==> config.mk <==
export PLATFORM = ihp-sg13g2
export DESIGN_NAME = crossing_interval_averager_flat
export DESIGN_NICKNAME = d
export VERILOG_FILES = /design/src/rtl/crossing_interval_averager_if.sv /design/src/rtl/crossing_interval_averager.sv /design/src/flat_wrapper.sv
export SDC_FILE = /design/constraint.sdc
export NUM_CORES = 1
export LEC_CHECK = 0
export ABC_AREA = 1
export BUFFER_PORTS_ARGS = -buffer_cell sg13g2_buf_2
export CORE_MARGIN = 20
export CORE_UTILIZATION = 52
export DETAILED_ROUTE_END_ITERATION = 7
export PLACE_DENSITY = 0.78
export SLEW_MARGIN = 20
export SYNTH_ARGS = -nofsm -noshare
export SYNTH_HDL_FRONTEND = slang
export SYNTH_SLANG_ARGS = --single-unit
==> constraint.sdc <==
create_clock -name clk -period 2 [get_ports clk]
set_clock_uncertainty 0.05 [all_clocks]
set_input_delay 0.3 -clock clk [delete_from_list [all_inputs] [get_ports clk]]
set_output_delay 0.3 -clock clk [all_outputs]
set_load 0.01 [all_outputs]
==> src/rtl/crossing_interval_averager_if.sv <==
// Interval-in / average-out bundle for the crossing interval averager.
// master drives crossing strobes and ready; slave returns the averaged result.
interface crossing_interval_averager_if #(
    parameter int DW = 8
);
    logic          s_pulse;
    logic [DW-1:0] d_count;
    logic          avg_valid;
    logic          avg_ready;
    logic [DW-1:0] avg_half;
    logic [DW:0]   avg_period;
    logic          locked;
    logic [7:0]    reject_cnt;
    logic          overrun;

    modport master (
        output s_pulse, d_count, avg_ready,
        input  avg_valid, avg_half, avg_period, locked, reject_cnt, overrun
    );

    modport slave (
        input  s_pulse, d_count, avg_ready,
        output avg_valid, avg_half, avg_period, locked, reject_cnt, overrun
    );
endinterface

==> src/rtl/crossing_interval_averager.sv <==
// Qualifies zero-crossing intervals, averages 2^LOG2_N accepted ones and
// publishes half-period / period with a lock flag over valid/ready.
module crossing_interval_averager #(
    parameter int DW       = 8,
    parameter int LOG2_N   = 2,
    parameter int MIN_D    = 2,
    parameter int MAX_D    = 250,
    parameter int LOCK_TOL = 2,
    parameter int LOCK_CNT = 3
) (
    input  logic                          clk,
    input  logic                          reset,
    crossing_interval_averager_if.slave   bus
);
    localparam int AW = DW + LOG2_N;
    localparam int MW = $clog2(LOCK_CNT + 1);

    typedef enum logic {SKIP, RUN} state_t;

    state_t          state_q;
    logic [AW-1:0]   acc_q;
    logic [LOG2_N-1:0] win_q;
    logic [DW-1:0]   prev_q;
    logic            prev_vld_q;
    logic [MW-1:0]   match_q;
    logic            avg_valid_q;
    logic [DW-1:0]   avg_half_q;
    logic [DW:0]     avg_period_q;
    logic            locked_q;
    logic [7:0]      reject_cnt_q;
    logic            overrun_q;

    logic            in_range;
    logic            accept;
    logic            reject;
    logic            complete;
    logic [AW-1:0]   sum_d;
    logic [DW-1:0]   half_d;
    logic [DW:0]     period_d;
    logic [DW-1:0]   diff;
    logic [MW-1:0]   match_d;

    always_comb begin
        in_range = (bus.d_count >= DW'(MIN_D)) && (bus.d_count <= DW'(MAX_D));
        accept   = (state_q == RUN) && bus.s_pulse && in_range;
        reject   = (state_q == RUN) && bus.s_pulse && !in_range;
        complete = accept && (win_q == '1);
        sum_d    = acc_q + AW'(bus.d_count);
        // Slicing the sum is the divide; the period keeps one more LSB.
        half_d   = sum_d[AW-1:LOG2_N];
        period_d = sum_d[AW-1:LOG2_N-1];
        diff     = (half_d >= prev_q) ? (half_d - prev_q) : (prev_q - half_d);
        match_d  = '0;
        if (prev_vld_q && (diff <= DW'(LOCK_TOL))) begin
            match_d = (match_q == MW'(LOCK_CNT)) ? match_q : match_q + 1'b1;
        end
    end

    always_ff @(posedge clk or posedge reset) begin
        if (reset) begin
            state_q      <= SKIP;
            acc_q        <= '0;
            win_q        <= '0;
            prev_q       <= '0;
            prev_vld_q   <= 1'b0;
            match_q      <= '0;
            avg_valid_q  <= 1'b0;
            avg_half_q   <= '0;
            avg_period_q <= '0;
            locked_q     <= 1'b0;
            reject_cnt_q <= '0;
            overrun_q    <= 1'b0;
        end else begin
            // The first strobe after reset closes a partial interval; drop it.
            if (state_q == SKIP && bus.s_pulse) begin
                state_q <= RUN;
            end

            if (accept) begin
                if (complete) begin
                    acc_q <= '0;
                    win_q <= '0;
                end else begin
                    acc_q <= sum_d;
                    win_q <= win_q + 1'b1;
                end
            end

            if (reject && reject_cnt_q != 8'hFF) begin
                reject_cnt_q <= reject_cnt_q + 1'b1;
            end

            if (complete) begin
                avg_valid_q  <= 1'b1;
                avg_half_q   <= half_d;
                avg_period_q <= period_d;
                prev_q       <= half_d;
                prev_vld_q   <= 1'b1;
                match_q      <= match_d;
                locked_q     <= (match_d == MW'(LOCK_CNT));
                if (avg_valid_q && !bus.avg_ready) begin
                    overrun_q <= 1'b1;
                end
            end else if (avg_valid_q && bus.avg_ready) begin
                avg_valid_q <= 1'b0;
            end
        end
    end

    assign bus.avg_valid  = avg_valid_q;
    assign bus.avg_half   = avg_half_q;
    assign bus.avg_period = avg_period_q;
    assign bus.locked     = locked_q;
    assign bus.reject_cnt = reject_cnt_q;
    assign bus.overrun    = overrun_q;
endmodule

==> src/flat_wrapper.sv <==
// flat-port wrapper written by rule: the top's interface ports become plain ports
module crossing_interval_averager_flat 
#(
    parameter int DW       = 8,
    parameter int LOG2_N   = 2,
    parameter int MIN_D    = 2,
    parameter int MAX_D    = 250,
    parameter int LOCK_TOL = 2,
    parameter int LOCK_CNT = 3
)
  (clk, reset, bus_s_pulse, bus_d_count, bus_avg_ready, bus_avg_valid, bus_avg_half, bus_avg_period, bus_locked, bus_reject_cnt, bus_overrun);
  crossing_interval_averager_if #(.DW(DW)) bus_i ();
  input  logic clk;
  input  logic reset;
  input wire logic [$bits(bus_i.s_pulse)-1:0] bus_s_pulse;
  input wire logic [$bits(bus_i.d_count)-1:0] bus_d_count;
  input wire logic [$bits(bus_i.avg_ready)-1:0] bus_avg_ready;
  output wire logic [$bits(bus_i.avg_valid)-1:0] bus_avg_valid;
  output wire logic [$bits(bus_i.avg_half)-1:0] bus_avg_half;
  output wire logic [$bits(bus_i.avg_period)-1:0] bus_avg_period;
  output wire logic [$bits(bus_i.locked)-1:0] bus_locked;
  output wire logic [$bits(bus_i.reject_cnt)-1:0] bus_reject_cnt;
  output wire logic [$bits(bus_i.overrun)-1:0] bus_overrun;
  assign bus_i.s_pulse = bus_s_pulse;
  assign bus_i.d_count = bus_d_count;
  assign bus_i.avg_ready = bus_avg_ready;
  assign bus_avg_valid = bus_i.avg_valid;
  assign bus_avg_half = bus_i.avg_half;
  assign bus_avg_period = bus_i.avg_period;
  assign bus_locked = bus_i.locked;
  assign bus_reject_cnt = bus_i.reject_cnt;
  assign bus_overrun = bus_i.overrun;
  crossing_interval_averager #(.DW(DW), .LOG2_N(LOG2_N), .MIN_D(MIN_D), .MAX_D(MAX_D), .LOCK_TOL(LOCK_TOL), .LOCK_CNT(LOCK_CNT)) u_core (.clk(clk), .reset(reset), .bus(bus_i));
endmodule
==> ihp-sg13g2_excerpts/config.mk <==
# Some lines of ihp-sg13g2/config.mk
# The design's config.mk overrides what is set with ?=.
export DONT_USE_CELLS += \
sg13g2_lgcp_1 \
sg13g2_sighold \
sg13g2_slgcp_1 \
sg13g2_dfrbp_2
export MIN_ROUTING_LAYER    ?= Metal2
export MAX_ROUTING_LAYER    ?= Metal5
==> ihp-sg13g2_excerpts/tech.lef <==
# Some lines of ihp-sg13g2/lef/sg13g2_tech.lef
LAYER Metal2
  TYPE ROUTING ;
  DIRECTION VERTICAL ;
  PITCH 0.48 ;
  WIDTH 0.20 ;
END Metal2
LAYER Metal3
  TYPE ROUTING ;
  DIRECTION HORIZONTAL ;
  PITCH 0.42 ;
  WIDTH 0.20 ;
END Metal3
LAYER Metal4
  TYPE ROUTING ;
  DIRECTION VERTICAL ;
  PITCH 0.48 ;
  WIDTH 0.20 ;
END Metal4
LAYER Metal5
  TYPE ROUTING ;
  DIRECTION HORIZONTAL ;
  PITCH 0.42 ;
  WIDTH 0.20 ;
END Metal5
# Some lines of ihp-sg13g2/lef/sg13g2_stdcell.lef
SITE CoreSite
  CLASS CORE ;
  SIZE 0.48 BY 3.78 ;
END CoreSite
==> ihp-sg13g2_excerpts/setRC.tcl <==
# Some lines of ihp-sg13g2/setRC.tcl
# Resistance in kohm and capacitance in pF, per um of wire. Final timing uses extracted values instead.
set_layer_rc -layer Metal2 -resistance 2.53519E-03 -capacitance 1.69121E-04
set_layer_rc -layer Metal3 -resistance 1.54329E-03 -capacitance 1.82832E-04
set_layer_rc -layer Metal4 -resistance 6.31424E-04 -capacitance 1.66454E-04
set_layer_rc -layer Metal5 -resistance 6.84051E-04 -capacitance 8.57431E-05
set_wire_rc -signal -resistance 2.07259E-03 -capacitance 1.73072E-04
set_wire_rc -clock -resistance 2.48603E-03 -capacitance 1.44812E-04
==> ihp-sg13g2_excerpts/cells.lib <==
/* An excerpt, not the whole library; the values are those that the flow read. It holds, for a
   selection of cell families, the type with the most total area after synthesis of run 1. It also
   covers part of the worst setup path after layout of run 1. Delay tables are given for some arcs
   of that path, cut to the rows and columns near its slews and loads. The other tables are samples,
   cut to their first index points. Other cells, attributes and tables are omitted. */
/* ihp-sg13g2/lib/sg13g2_stdcell_typ_1p20V_25C.lib */
library (sg13g2_stdcell_typ_1p20V_25C) {
  delay_model : table_lookup;
  capacitive_load_unit (1,pf);
  leakage_power_unit : "1pW";
  time_unit : "1ns";
  voltage_unit : "1V";
  input_threshold_pct_fall : 50;
  input_threshold_pct_rise : 50;
  nom_temperature : 25;
  nom_voltage : 1.2;
  output_threshold_pct_fall : 50;
  output_threshold_pct_rise : 50;
  slew_lower_threshold_pct_fall : 20;
  slew_lower_threshold_pct_rise : 20;
  slew_upper_threshold_pct_fall : 80;
  slew_upper_threshold_pct_rise : 80;
  operating_conditions (sg13g2_stdcell_typ_1p20V_25C) {
    process : 1;
    temperature : 25;
    voltage : 1.2;
  }
  lu_table_template (TIMING_DELAY_7x7ds1) {
    variable_1 : input_net_transition;
    variable_2 : total_output_net_capacitance;
  }
  power_lut_template (passive_POWER_7x1ds1) {
    variable_1 : input_transition_time;
  }
  cell (sg13g2_buf_1) {
    area : 7.2576;
    pin (X) {
      direction : "output";
      function : "A";
      timing () {
        related_pin : "A";
        timing_sense : positive_unate;
        timing_type : combinational;
        cell_fall (TIMING_DELAY_7x7ds1) {
          index_1 ("0.0186, 0.0966");
          index_2 ("0.001, 0.0234");
          values ( \
            "0.0526983, 0.107891", \
            "0.0854813, 0.142136" \
          );
        }
      }
    }
    pin (A) {
      direction : "input";
      capacitance : 0.00226339;
    }
  }
  cell (sg13g2_dfrbpq_1) {
    area : 48.9888;
    cell_leakage_power : 510.516;
    pin (Q) {
      direction : "output";
      function : "IQ";
    }
    pin (CLK) {
      direction : "input";
      capacitance : 0.00276968;
      internal_power () {
        rise_power (passive_POWER_7x1ds1) {
          index_1 ("0.0186, 0.0966, 0.174");
          values ( \
            "0.0110468, 0.0106605, 0.0106869" \
          );
        }
      }
    }
    pin (D) {
      direction : "input";
      capacitance : 0.00141962;
    }
    pin (RESET_B) {
      direction : "input";
      capacitance : 0.00508666;
    }
    ff (IQ,IQN) {
      clear : "RESET_B'";
      clocked_on : "CLK";
      next_state : "D";
    }
  }
  cell (sg13g2_dfrbpq_2) {
    area : 50.8032;
    pin (Q) {
      direction : "output";
      function : "IQ";
      timing () {
        related_pin : "CLK";
        timing_sense : non_unate;
        timing_type : rising_edge;
        cell_fall (TIMING_DELAY_7x7ds1) {
          index_1 ("0.0186, 0.0966, 0.174");
          index_2 ("0.001, 0.0468");
          values ( \
            "0.166796, 0.229169", \
            "0.204373, 0.266674", \
            "0.229688, 0.291984" \
          );
        }
      }
    }
    pin (CLK) {
      direction : "input";
      capacitance : 0.00277906;
    }
    pin (D) {
      direction : "input";
      capacitance : 0.00142328;
    }
    pin (RESET_B) {
      direction : "input";
      capacitance : 0.00513072;
    }
    ff (IQ,IQN) {
      clear : "RESET_B'";
      clocked_on : "CLK";
      next_state : "D";
    }
  }
  cell (sg13g2_inv_1) {
    area : 5.4432;
    cell_leakage_power : 63.0032;
    pin (Y) {
      direction : "output";
      function : "!(A)";
    }
    pin (A) {
      direction : "input";
      capacitance : 0.00286745;
    }
  }
  cell (sg13g2_nand2_1) {
    area : 7.2576;
    cell_leakage_power : 81.2456;
    pin (Y) {
      direction : "output";
      function : "!(A*B)";
    }
    pin (A) {
      direction : "input";
      capacitance : 0.00288593;
    }
    pin (B) {
      direction : "input";
      capacitance : 0.00297812;
    }
  }
  cell (sg13g2_nand2_2) {
    area : 10.8864;
    pin (Y) {
      direction : "output";
      function : "!(A*B)";
      timing () {
        related_pin : "A";
        timing_sense : negative_unate;
        timing_type : combinational;
        cell_rise (TIMING_DELAY_7x7ds1) {
          index_1 ("0.0186, 0.0966, 0.174");
          index_2 ("0.001, 0.0468, 0.078");
          values ( \
            "0.0204448, 0.0866931, 0.130066", \
            "0.0389719, 0.129352, 0.17423", \
            "0.0479238, 0.162963, 0.213153" \
          );
        }
      }
    }
    pin (A) {
      direction : "input";
      capacitance : 0.00559162;
    }
    pin (B) {
      direction : "input";
      capacitance : 0.00571313;
    }
  }
  cell (sg13g2_nand3_1) {
    area : 9.072;
    pin (Y) {
      direction : "output";
      function : "!(A*B*C)";
      timing () {
        related_pin : "A";
        timing_sense : negative_unate;
        timing_type : combinational;
        cell_fall (TIMING_DELAY_7x7ds1) {
          index_1 ("0.0186, 0.0966");
          index_2 ("0.001, 0.0234, 0.039");
          values ( \
            "0.0439296, 0.180243, 0.273306", \
            "0.0694206, 0.217081, 0.310674" \
          );
        }
      }
    }
    pin (A) {
      direction : "input";
      capacitance : 0.00287977;
    }
    pin (B) {
      direction : "input";
      capacitance : 0.00300949;
    }
    pin (C) {
      direction : "input";
      capacitance : 0.00297917;
    }
  }
  cell (sg13g2_nor2_2) {
    area : 10.8864;
    pin (Y) {
      direction : "output";
      function : "!(A+B)";
      timing () {
        related_pin : "B";
        timing_sense : negative_unate;
        timing_type : combinational;
        cell_rise (TIMING_DELAY_7x7ds1) {
          index_1 ("0.0186, 0.0966");
          index_2 ("0.001, 0.0234");
          values ( \
            "0.0310609, 0.0993172", \
            "0.0515849, 0.133242" \
          );
        }
      }
    }
    pin (A) {
      direction : "input";
      capacitance : 0.00580332;
    }
    pin (B) {
      direction : "input";
      capacitance : 0.00560432;
    }
  }
  cell (sg13g2_o21ai_1) {
    area : 9.072;
    pin (Y) {
      direction : "output";
      function : "!((A1+A2)*B1)";
      timing () {
        related_pin : "A1";
        timing_sense : negative_unate;
        timing_type : combinational;
        cell_fall (TIMING_DELAY_7x7ds1) {
          index_1 ("0.0186, 0.0966");
          index_2 ("0.001, 0.0234");
          values ( \
            "0.0463427, 0.141384", \
            "0.0732122, 0.176555" \
          );
        }
      }
    }
    pin (A1) {
      direction : "input";
      capacitance : 0.00337155;
    }
    pin (A2) {
      direction : "input";
      capacitance : 0.0033406;
    }
    pin (B1) {
      direction : "input";
      capacitance : 0.00320963;
    }
  }
}
# Cells and area after synthesis of run 1, for the excerpt's cell types
synth_cell_usage:
  columns: ["lib_cell", "n", "area_um2"]
  rows:
  - ["dfrbpq_1", 36, 1763.6]
  - ["nand2_1", 76, 551.6]
  - ["nand3_1", 30, 272.2]
  - ["inv_1", 47, 255.8]
  - ["o21ai_1", 19, 172.4]
  - ["nand2_2", 12, 130.6]
  - ["buf_1", 10, 72.6]
  - ["nor2_2", 2, 21.8]
  - ["other types (17)", 107, 1043.2]
  - ["all cells", 339, 4283.8]

# Cell delays on the worst setup path of the routed design of run 1
# Extracted parasitics: loads include the wires, and delays are computed at the effective capacitance, not at the whole load.
layout_launch:
  kind: "register to register"
  launch_clock_arrival_ns: 0.2189
layout_arcs:
  columns: ["lib_cell", "pins", "edge_in_out", "input_wire_delay_ns", "input_transition_ns", "output_load_pF", "arc_delay_ns"]
  rows:
  - ["dfrbpq_2", "CLK->Q", "rise->fall", 0.0000, 0.0387, 0.0165, 0.1975]
  - ["nor2_2", "B->Y", "fall->rise", 0.0003, 0.0382, 0.0109, 0.0678]
  - ["o21ai_1", "A1->Y", "rise->fall", 0.0002, 0.0631, 0.0066, 0.0867]
  - ["nand2_1", "A->Y", "fall->rise", 0.0000, 0.0600, 0.0063, 0.0518]
  - ["nand2_2", "A->Y", "rise->fall", 0.0000, 0.0461, 0.0093, 0.0546]
  - ["nand2_2", "A->Y", "fall->rise", 0.0001, 0.0429, 0.0075, 0.0367]
  - ["nand3_1", "A->Y", "rise->fall", 0.0001, 0.0401, 0.0126, 0.1228]
  - ["nand3_1", "A->Y", "fall->rise", 0.0001, 0.1244, 0.0106, 0.0923]
  - ["nand2_2", "B->Y", "rise->fall", 0.0001, 0.0726, 0.0131, 0.0786]
  - ["nand3_1", "A->Y", "fall->rise", 0.0001, 0.0535, 0.0152, 0.0821]
  - ["buf_1", "A->X", "rise->rise", 0.0001, 0.0932, 0.0048, 0.0929]
  - ["nand3_1", "A->Y", "rise->fall", 0.0000, 0.0318, 0.0127, 0.1207]
  - ["[3 not listed]", null, null, null, null, null, null]
  - ["nand2_1", "B->Y", "rise->fall", 0.0001, 0.0779, 0.0093, 0.0915]
  - ["nand2_2", "B->Y", "fall->rise", 0.0001, 0.0672, 0.0190, 0.0702]
  - ["nand2_2", "A->Y", "rise->fall", 0.0002, 0.0577, 0.0122, 0.0652]
  - ["buf_2", "A->X", "fall->fall", 0.0000, 0.0524, 0.0153, 0.0961]
  - ["nand2b_1", "B->Y", "fall->rise", 0.0000, 0.0361, 0.0044, 0.0422]
  - ["o21ai_1", "B1->Y", "rise->fall", 0.0000, 0.0347, 0.0110, 0.0786]
  - ["buf_1", "A->X", "fall->fall", 0.0001, 0.0840, 0.0064, 0.0936]
  - ["nand3_1", "B->Y", "fall->rise", 0.0001, 0.0307, 0.0083, 0.0553]
  - ["nand2_2", "B->Y", "rise->fall", 0.0001, 0.0590, 0.0059, 0.0572]
  - ["nor2_2", "B->Y", "fall->rise", 0.0000, 0.0341, 0.0104, 0.0650]
  - ["nand3_1", "B->Y", "rise->fall", 0.0001, 0.0607, 0.0075, 0.1077]
  - ["nand2_1", "A->Y", "fall->rise", 0.0001, 0.0890, 0.0033, 0.0501]
layout_path_end:
  arrival_time_ns: 2.3610
  required_ns: 2.0519
  path_slack_ns: -0.3091

==> impl_metrics.ini, run 1 <==
[synth]
synth-main-ff-cell = dfrbpq_1
avgSynthCellArea_sq_um = 12.64
synth_top_area_cell = dfrbpq_1
syn_inst = 339
synth_area_sq_um = 4284
yosys-top-cells-count = 76 x nand2_1, 47 x inv_1, 36 x dfrbpq_1
synthDistinctLibCells = 25
synth_seq_cells = 36
synth.most_common_cell = nand2_1
synth-seq-area-share_pct = 41.17
yosys_warnings = 1
yosysTopAreaCellShare_pct = 41.17
synth_nets = 351
synth.area.top_cells = dfrbpq_1 41%, nand2_1 13%, nand3_1 6.4%, inv_1 6.0%, nor2_1 5.8%

[global_routing]
top_usage_layer = Metal2
grt_pass1_vias = 2653
grt_max_degree = 9
gr-total-overflow = 0
use_metal3_pct = 10.72
antenna_found_initial = 0
grt_use_metal2_pct = 21.80
grt_pass1_wl_um = 15320
use_metal4_pct = 0.2468
grt.total_usage_pct = 7.813

[routing]
routed_wl_um = 9340
wl_metal3_um = 3558
vias = 2656
drc = 0
ant_nets = 0
drt-initial-drc-count = 151
wl_per_cell_um = 18.39
drt-metal2-wl_um = 5274
dr.pass1.iters = 4
wl_metal4_um = 475
via_per_inst = 5.228

[worst_setup_path]
worst-r2r-setup-slack_ps = -310
crit_required_ps = 2050
crit_arrival_ps = 2360
path_class = reg -> reg
worstSetupEndpointType = register
cp-start-kind = register
crit_fanout = 4

[sta]
maxSlewHeadroom_pct = 89.63
grt_setup_unrepaired = true
maxSlewViolCount = 0
period_needed_ps = 2309
fanout_violations = 0
setup_violations = 3
finalWorstSetupSlack_ps = -309.1
finalHoldViolCount = 0
fin_crit_sh_pct = 115.5
max_freq_mhz = 433.1
worst_slew_pin_slew_ps = 259.9
setup_tns_ps = -895.4

[floorplan]
io_pins = 40
coreArea_sq_um = 7845
rows = 23
start_util_pct = 54.60
die_height_um = 130.8
tapCellCount = 0
die_x_um = 130.8
die-area_sq_um = 17100

[clocking]
root_buffer = buf_4
htreeDepth = 3
cts_tree = built
cts.sinks = 36
cts_hold_buf = 0
cts_buffers = 9
clk_latency_ps = 220
cts_buffer_depth = 2
clkTransAtPathRegs_ps = 40

[final_layout]
fillers = 366
final_area_sq_um = 5773
fin_nets = 518
area_delta_synth_final_pct = 34.77
drive_above_1_share_pct = 20.47
fin_util_pct = 73.59
num_antenna_cells = 0

[placed_design]
port_buffers = 39
place_area_sq_um = 5278
gp_congestion = 0.5247
dp_hpwl_um = 7173

[run_status]
violations = negative setup slack
status = finished with violations

[run]
drv_cap = 0

[worst_hold_path]
hold_path.class = in -> reg
## metrics by stage
| step | hold slack (ps) | instances | setup slack, ps |
|---|---|---|---|
| 6_report | 201.2 | 508 | -309.1 |
| 2_1_floorplan | 206.0 | 339 | -139.7 |
| 3_3_place_gp | 218.6 | 462 | -355.0 |
| 3_5_place_dp | 223.9 | 462 | -473.8 |
| 4_1_cts | 193.8 | 510 | -234.2 |
| 5_1_grt | 185.0 | 508 | -532.1 |
## path summary, 6_finish.rpt
| kind | start | to | cells past startpoint |
|---|---|---|---|
| max in group asynchronous | reset | u_core.acc_q[3]$_DFFE_PP0P_ | 4 |
| min | bus_s_pulse | u_core.state_q$_DFFE_PP0P_ | 2 |
| min in group asynchronous | reset | u_core.bus.overrun$_DFFE_PP0P_ | 2 |
| max | u_core.acc_q[1]$_DFFE_PP0P_ | u_core.bus.locked$_DFFE_PP0P_ | 26 |
| max reg2reg | u_core.acc_q[1]$_DFFE_PP0P_ | u_core.bus.locked$_DFFE_PP0P_ | 26 |
| min reg2reg | u_core.win_q[1]$_DFFE_PP0P_ | u_core.win_q[1]$_DFFE_PP0P_ | 1 |
## cells in the final DEF (no fill, tap or decap), drive strengths merged, types with 2 or more instances in the layout
cell type,count
dfrbpq,36
nand2b,14
nand2,88
buf,175
nor4,2
nand3,30
o21ai,19
nor2,36
a21oi,26
nor3,4
inv,51
xnor2,9
nor2b,5
xor2,7
## area by class of cell
cell class / instances / area [sq um] / share of cell area, %
flip-flops and latches: 36 / 1767 / 30.61
inverters: 47 / 257.6 / 4.463
multi-input cells: 246 / 2288 / 39.63
repair buffers: 166 / 1308 / 22.66
clock buffers: 9 / 130.6 / 2.263
clock inverters: 4 / 21.77 / 0.3771
## routing by layer
layer | up-vias | share of wire (%)
Metal1 | 1431 | -
Metal2 | 1137 | 56
Metal3 | 84 | 38
Metal4 | 4 | 5.1
Metal5 | - | 0.35
## state kept, by name (all words and copies together), names as in the netlist, 2 cells and up
signal                 cells
u_core.acc_q              10
u_core.bus.avg_period      9
u_core.bus.reject_cnt      8
u_core.match_q             2
u_core.win_q               2
## what timing repair did
item | 4_1_cts | 5_1_grt
endpoints found under the setup margin | 3 | 6
pin swaps | 9 | 14
setup buffers | 35 | 8
resized for setup | 12 | 19
## worst max-delay path, cell delays in order (launching register included)
cell      delay (ps)
dfrbpq_2         200
nor2_2            70
o21ai_1           90
nand2_1           50
nand2_2           50
nand2_2           40
nand3_1          120
nand3_1           90
nand2_2           80
nand3_1           80
buf_1             90
nand3_1          120
nand2_2           60
nor2_2            40
nor2_1            80
nand2_1           90
nand2_2           70
nand2_2           70
buf_2            100
nand2b_1          40
o21ai_1           80
buf_1             90
nand3_1           60
nand2_2           60
nor2_2            60
nand3_1          110
nand2_1           50
## kinds of logic after synthesis
group	after synthesis	share of synthesized area (%)
buffers and inverters	57	7.666
flip-flops	36	41.17
AND/OR/NAND/NOR	182	34.99
XOR/XNOR	16	5.421
AO/OA/AOI/OAI	47	10.33
multiplexers	1	0.4236
Power of run 1 is left out: the tool's default activity adds up to more than one toggle a clock period on the data nets, which glitch-free logic cannot reach.
==> inputs of run 2 (changes only) <==
- CORE_MARGIN: 20 -> not set
- SKIP_CTS_REPAIR_TIMING: not set -> 1
==> impl_metrics.ini, run 2 (same netlist as run 1, synthesis figures left out) <==
[run_status]
status = finished with violations
violations = negative setup slack

[worst_setup_path]
worstSetupEndpointType = register
crit_fanout = 4
path_class = reg -> reg
crit_arrival_ps = 2370
cp-start-kind = register
crit_required_ps = 2050

[clocking]
htreeDepth = 3
clkTransAtPathRegs_ps = 40
root_buffer = buf_4
clk_latency_ps = 210
cts_tree = built
cts_buffer_depth = 2
cts.sinks = 36
cts_buffers = 9

[placed_design]
post-place-cells = 464
place_ws_ps = -402.4
gp_congestion = 0.4755
dp_hpwl_um = 7388
port_buffers = 39

[final_layout]
largest_reg_flops = 10
final_cell_mix = 94 x buf_1, 67 x nand2_1, 50 x inv_1
multiInputGateArea_sq_um = 2263
final_cells = 483
num_antenna_cells = 0
drive_above_1_share_pct = 19.88
register_area_sq_um = 1767
final_common_cell = buf_1
fin_util_pct = 70.91
fillers = 397
fin_nets = 493
area_delta_synth_final_pct = 29.86
regMostFlops = u_core.acc_q

[floorplan]
tapCellCount = 0
die-area_sq_um = 15820
start_util_pct = 54.60
die_x_um = 125.8
rows = 23
coreArea_sq_um = 7845
die_height_um = 125.8
io_pins = 40

[sta]
finalHoldViolCount = 0
setup_violations = 3
period_needed_ps = 2319
grt_setup_unrepaired = true
maxSlewViolCount = 0
worst_slew_pin_slew_ps = 279.9
fanout_violations = 0
maxSlewHeadroom_pct = 88.84
fin_crit_sh_pct = 116.0
finalWorstSetupSlack_ps = -319.4
max_freq_mhz = 431.1
hold_ws_ps = 209.7

[routing]
routed_wl_um = 9235
drc = 0
via_per_inst = 5.439
wl_per_cell_um = 19.12
dr.pass1.iters = 4
drt-initial-drc-count = 165
vias = 2627
ant_nets = 0

[global_routing]
grt_max_degree = 9
gr-total-overflow = 0
antenna_found_initial = 0
grt.total_usage_pct = 7.936
grt_pass1_vias = 2410
grt_pass1_wl_um = 14080

[worst_hold_path]
hold_path.class = in -> reg

[run]
drv_cap = 0
## run 2: cell types whose count changed in the layout (fill, tap and decap cells not counted), sizes merged
| cell | previous run | this run |
|---|---|---|
| buf | 175 | 150 |
## run 2: worst max-delay path: stages, from the launching register on
cell,delay (ps)
dfrbpq_2,190
nand2_2,50
o21ai_1,120
nand2_1,90
nand2_2,40
nand2_2,50
nand3_1,70
nand3_1,120
nand2_2,90
nand3_1,150
nand3_1,120
nand2_2,80
nor2_2,90
nor2_2,60
nand2_2,40
nand2_2,70
nand2_2,60
buf_2,90
nand2b_1,70
nand3_1,60
nand2_1,80
nor2b_2,70
nand2_2,70
nor2_2,80
nand3_1,110
nand2_1,50
## run 2: final timing paths
path	cells past startpoint	to	startpoint	slack [ps]
worst max-delay path	25	u_core.bus.locked$_DFFE_PP0P_	u_core.acc_q[0]$_DFFE_PP0P_	-320
worst min-delay path	2	u_core.state_q$_DFFE_PP0P_	bus_s_pulse	210
worst max register to register	25	u_core.bus.locked$_DFFE_PP0P_	u_core.acc_q[0]$_DFFE_PP0P_	-320
worst min register to register	1	u_core.win_q[1]$_DFFE_PP0P_	u_core.win_q[1]$_DFFE_PP0P_	230
max in group asynchronous	4	u_core.acc_q[3]$_DFFE_PP0P_	reset	1080
min in group asynchronous	2	u_core.bus.reject_cnt[2]$_DFFE_PP0P_	reset	280
## run 2: final cells by class
cell class              count  share of cell area, %
clock buffers               9                  2.348
multi-input cells         246                  40.67
flip-flops and latches     36                  31.77
clock inverters             4                 0.3914
repair buffers            141                  20.19
inverters                  47                  4.631
## run 2: per-layer routing
metal | GRT usage (%) | vias to the layer above | routed length [um]
Metal5 | 0 | - | 2
Metal4 | 0 | 2 | 443
Metal3 | 10.90 | 90 | 3420
Metal1 | - | 1385 | -
Metal2 | 22.34 | 1150 | 5369
## run 2: stage by stage
step                      TNS [ps]  cell area [sq um]
after floorplan             -397.4               4293
after global placement       -1004               5276
after detailed placement     -1194               5276
after CTS                   -747.8               5429
after global routing         -1681               5563
final                       -946.6               5563
Power of run 2 is left out for the same reason.
==> inputs of run 3 (changes only) <==
- CORE_MARGIN: not set -> 20
==> impl_metrics.ini, run 3 (same netlist as run 1, synthesis figures left out) <==
[run]
drv_cap = 0

[final_layout]
final_common_cell = buf_1
fillers = 394
multiInputGateArea_sq_um = 2283
final_cell_mix = 100 x buf_1, 66 x nand2_1, 51 x inv_1
area_delta_synth_final_pct = 31.30
drive_above_1_share_pct = 20.25
largest_reg_flops = 10
num_antenna_cells = 0
register_area_sq_um = 1767
regMostFlops = u_core.acc_q
final_cells = 489
final_area_sq_um = 5625
fin_nets = 499

[clocking]
clk_latency_ps = 220
clkTransAtPathRegs_ps = 40
cts.sinks = 36
htreeDepth = 3
cts_buffer_depth = 2
cts_tree = built
root_buffer = buf_4
cts_buffers = 9

[worst_setup_path]
r2r_start = u_core.acc_q[0]$_DFFE_PP0P_
cp-start-kind = register
timing.rr.end = u_core.bus.locked$_DFFE_PP0P_
worst-r2r-setup-slack_ps = -350
path_class = reg -> reg
reg2reg_depth = 25
worstSetupEndpointType = register
crit_fanout = 4
crit_required_ps = 2050
crit_arrival_ps = 2400

[global_routing]
grt.total_usage_pct = 7.097
antenna_found_initial = 0
grt_pass1_wl_um = 13930
gr-total-overflow = 0
grt_max_degree = 9
grt_pass1_vias = 2445

[floorplan]
rows = 23
die_x_um = 130.8
tapCellCount = 0
start_util_pct = 54.60
die-area_sq_um = 17100
die_height_um = 130.8
io_pins = 40
coreArea_sq_um = 7845

[routing]
routed_wl_um = 8964
dr.pass1.iters = 4
drt-initial-drc-count = 134
vias = 2557
wl_per_cell_um = 18.33
drc = 0
ant_nets = 0
via_per_inst = 5.229

[placed_design]
gp_congestion = 0.5247
place_area_sq_um = 5278
dp_hpwl_um = 7173
port_buffers = 39
post-place-cells = 462

[sta]
period_needed_ps = 2347
fin_crit_sh_pct = 117.4
grt_setup_unrepaired = true
worst_slew_pin_slew_ps = 256.7
maxSlewViolCount = 0
setup_violations = 3
maxSlewHeadroom_pct = 89.76
fanout_violations = 0
finalWorstSetupSlack_ps = -347.4
max_freq_mhz = 426.0
finalHoldViolCount = 0
setup_tns_ps = -998.6

[worst_hold_path]
worst_hold_startpoint = bus_s_pulse
hold_path.class = in -> reg
worstHoldEndpoint = u_core.state_q$_DFFE_PP0P_
whs_path_depth = 2

[run_status]
violations = negative setup slack
status = finished with violations
run 3: cell types whose count changed in the layout (fill, tap and decap cells not counted):
cell / previous run / this run
nor2_1: 30 / 29
nand2_2: 21 / 22
a21oi_1: 21 / 18
nor2_2: 6 / 7
buf_1: 94 / 100
inv_2: 1 / 0
a21oi_2: 5 / 8
nor2b_2: 3 / 2
inv_1: 50 / 51
nor2b_1: 2 / 3
nand2_1: 67 / 66
run 3: critical path, cell delays in order, from the launching register on:
cell and delay, ps:
dfrbpq_2 190, nand2_2 50, o21ai_1 110, nand2_1 90, nand2_2 40, nand2_2 50
nand3_1 70, nand3_1 130, nand2_2 80, nand2_2 60, nand2_1 60, nand3_1 170
inv_1 110, a21oi_2 60, nor2_1 60, nand2_1 60, nand2_2 60, nand2_2 60
buf_2 100, o21ai_1 150, nand2_1 90, nand2b_1 60, nand2_2 50, nor2_2 60
nand3_1 110, nand2_1 50
run 3: worst max path at each step:
stage | from | endpoint | slack [ps] | cells past startpoint
6_report | u_core.acc_q[0]$_DFFE_PP0P_ | u_core.bus.locked$_DFFE_PP0P_ | -350 | 25
5_1_grt | u_core.acc_q[0]$_DFFE_PP0P_ | u_core.bus.locked$_DFFE_PP0P_ | -560 | 25
4_1_cts | u_core.acc_q[1]$_DFFE_PP0P_ | u_core.bus.locked$_DFFE_PP0P_ | -290 | 24
3_5_place_dp | bus_d_count[1] | u_core.bus.locked$_DFFE_PP0P_ | -470 | 25
3_3_place_gp | bus_d_count[0] | u_core.bus.locked$_DFFE_PP0P_ | -360 | 25
2_1_floorplan | bus_d_count[0] | u_core.match_q[0]$_DFFE_PP0P_ | -140 | 24
run 3: per-layer routing:
metal,vias to the layer above,routed length (um),global-route usage (%)
Metal4,0,372,0
Metal2,1090,5146,19.69
Metal5,-,0,0
Metal1,1395,-,-
Metal3,72,3445,9.982
run 3: cell type report:
| class | instances | share of cell area [%] |
|---|---|---|
| Timing Repair Buffer | 147 | 20.74 |
| Clock buffer | 9 | 2.323 |
| Inverter | 47 | 4.548 |
| Clock inverter | 4 | 0.3871 |
| Multi-Input combinational cell | 246 | 40.58 |
| Sequential cell | 36 | 31.42 |
run 3: metrics by stage:
stage	setup WS, ps	util (%)	hold slack, ps
after CTS	-292.6	69.22	193.8
after global placement	-355.0	67.28	218.6
after global routing	-559.2	71.69	185.1
after detailed placement	-473.8	67.28	223.9
after floorplan	-139.7	-	206.0
final	-347.4	71.69	202.9
Power of run 3 is left out for the same reason.
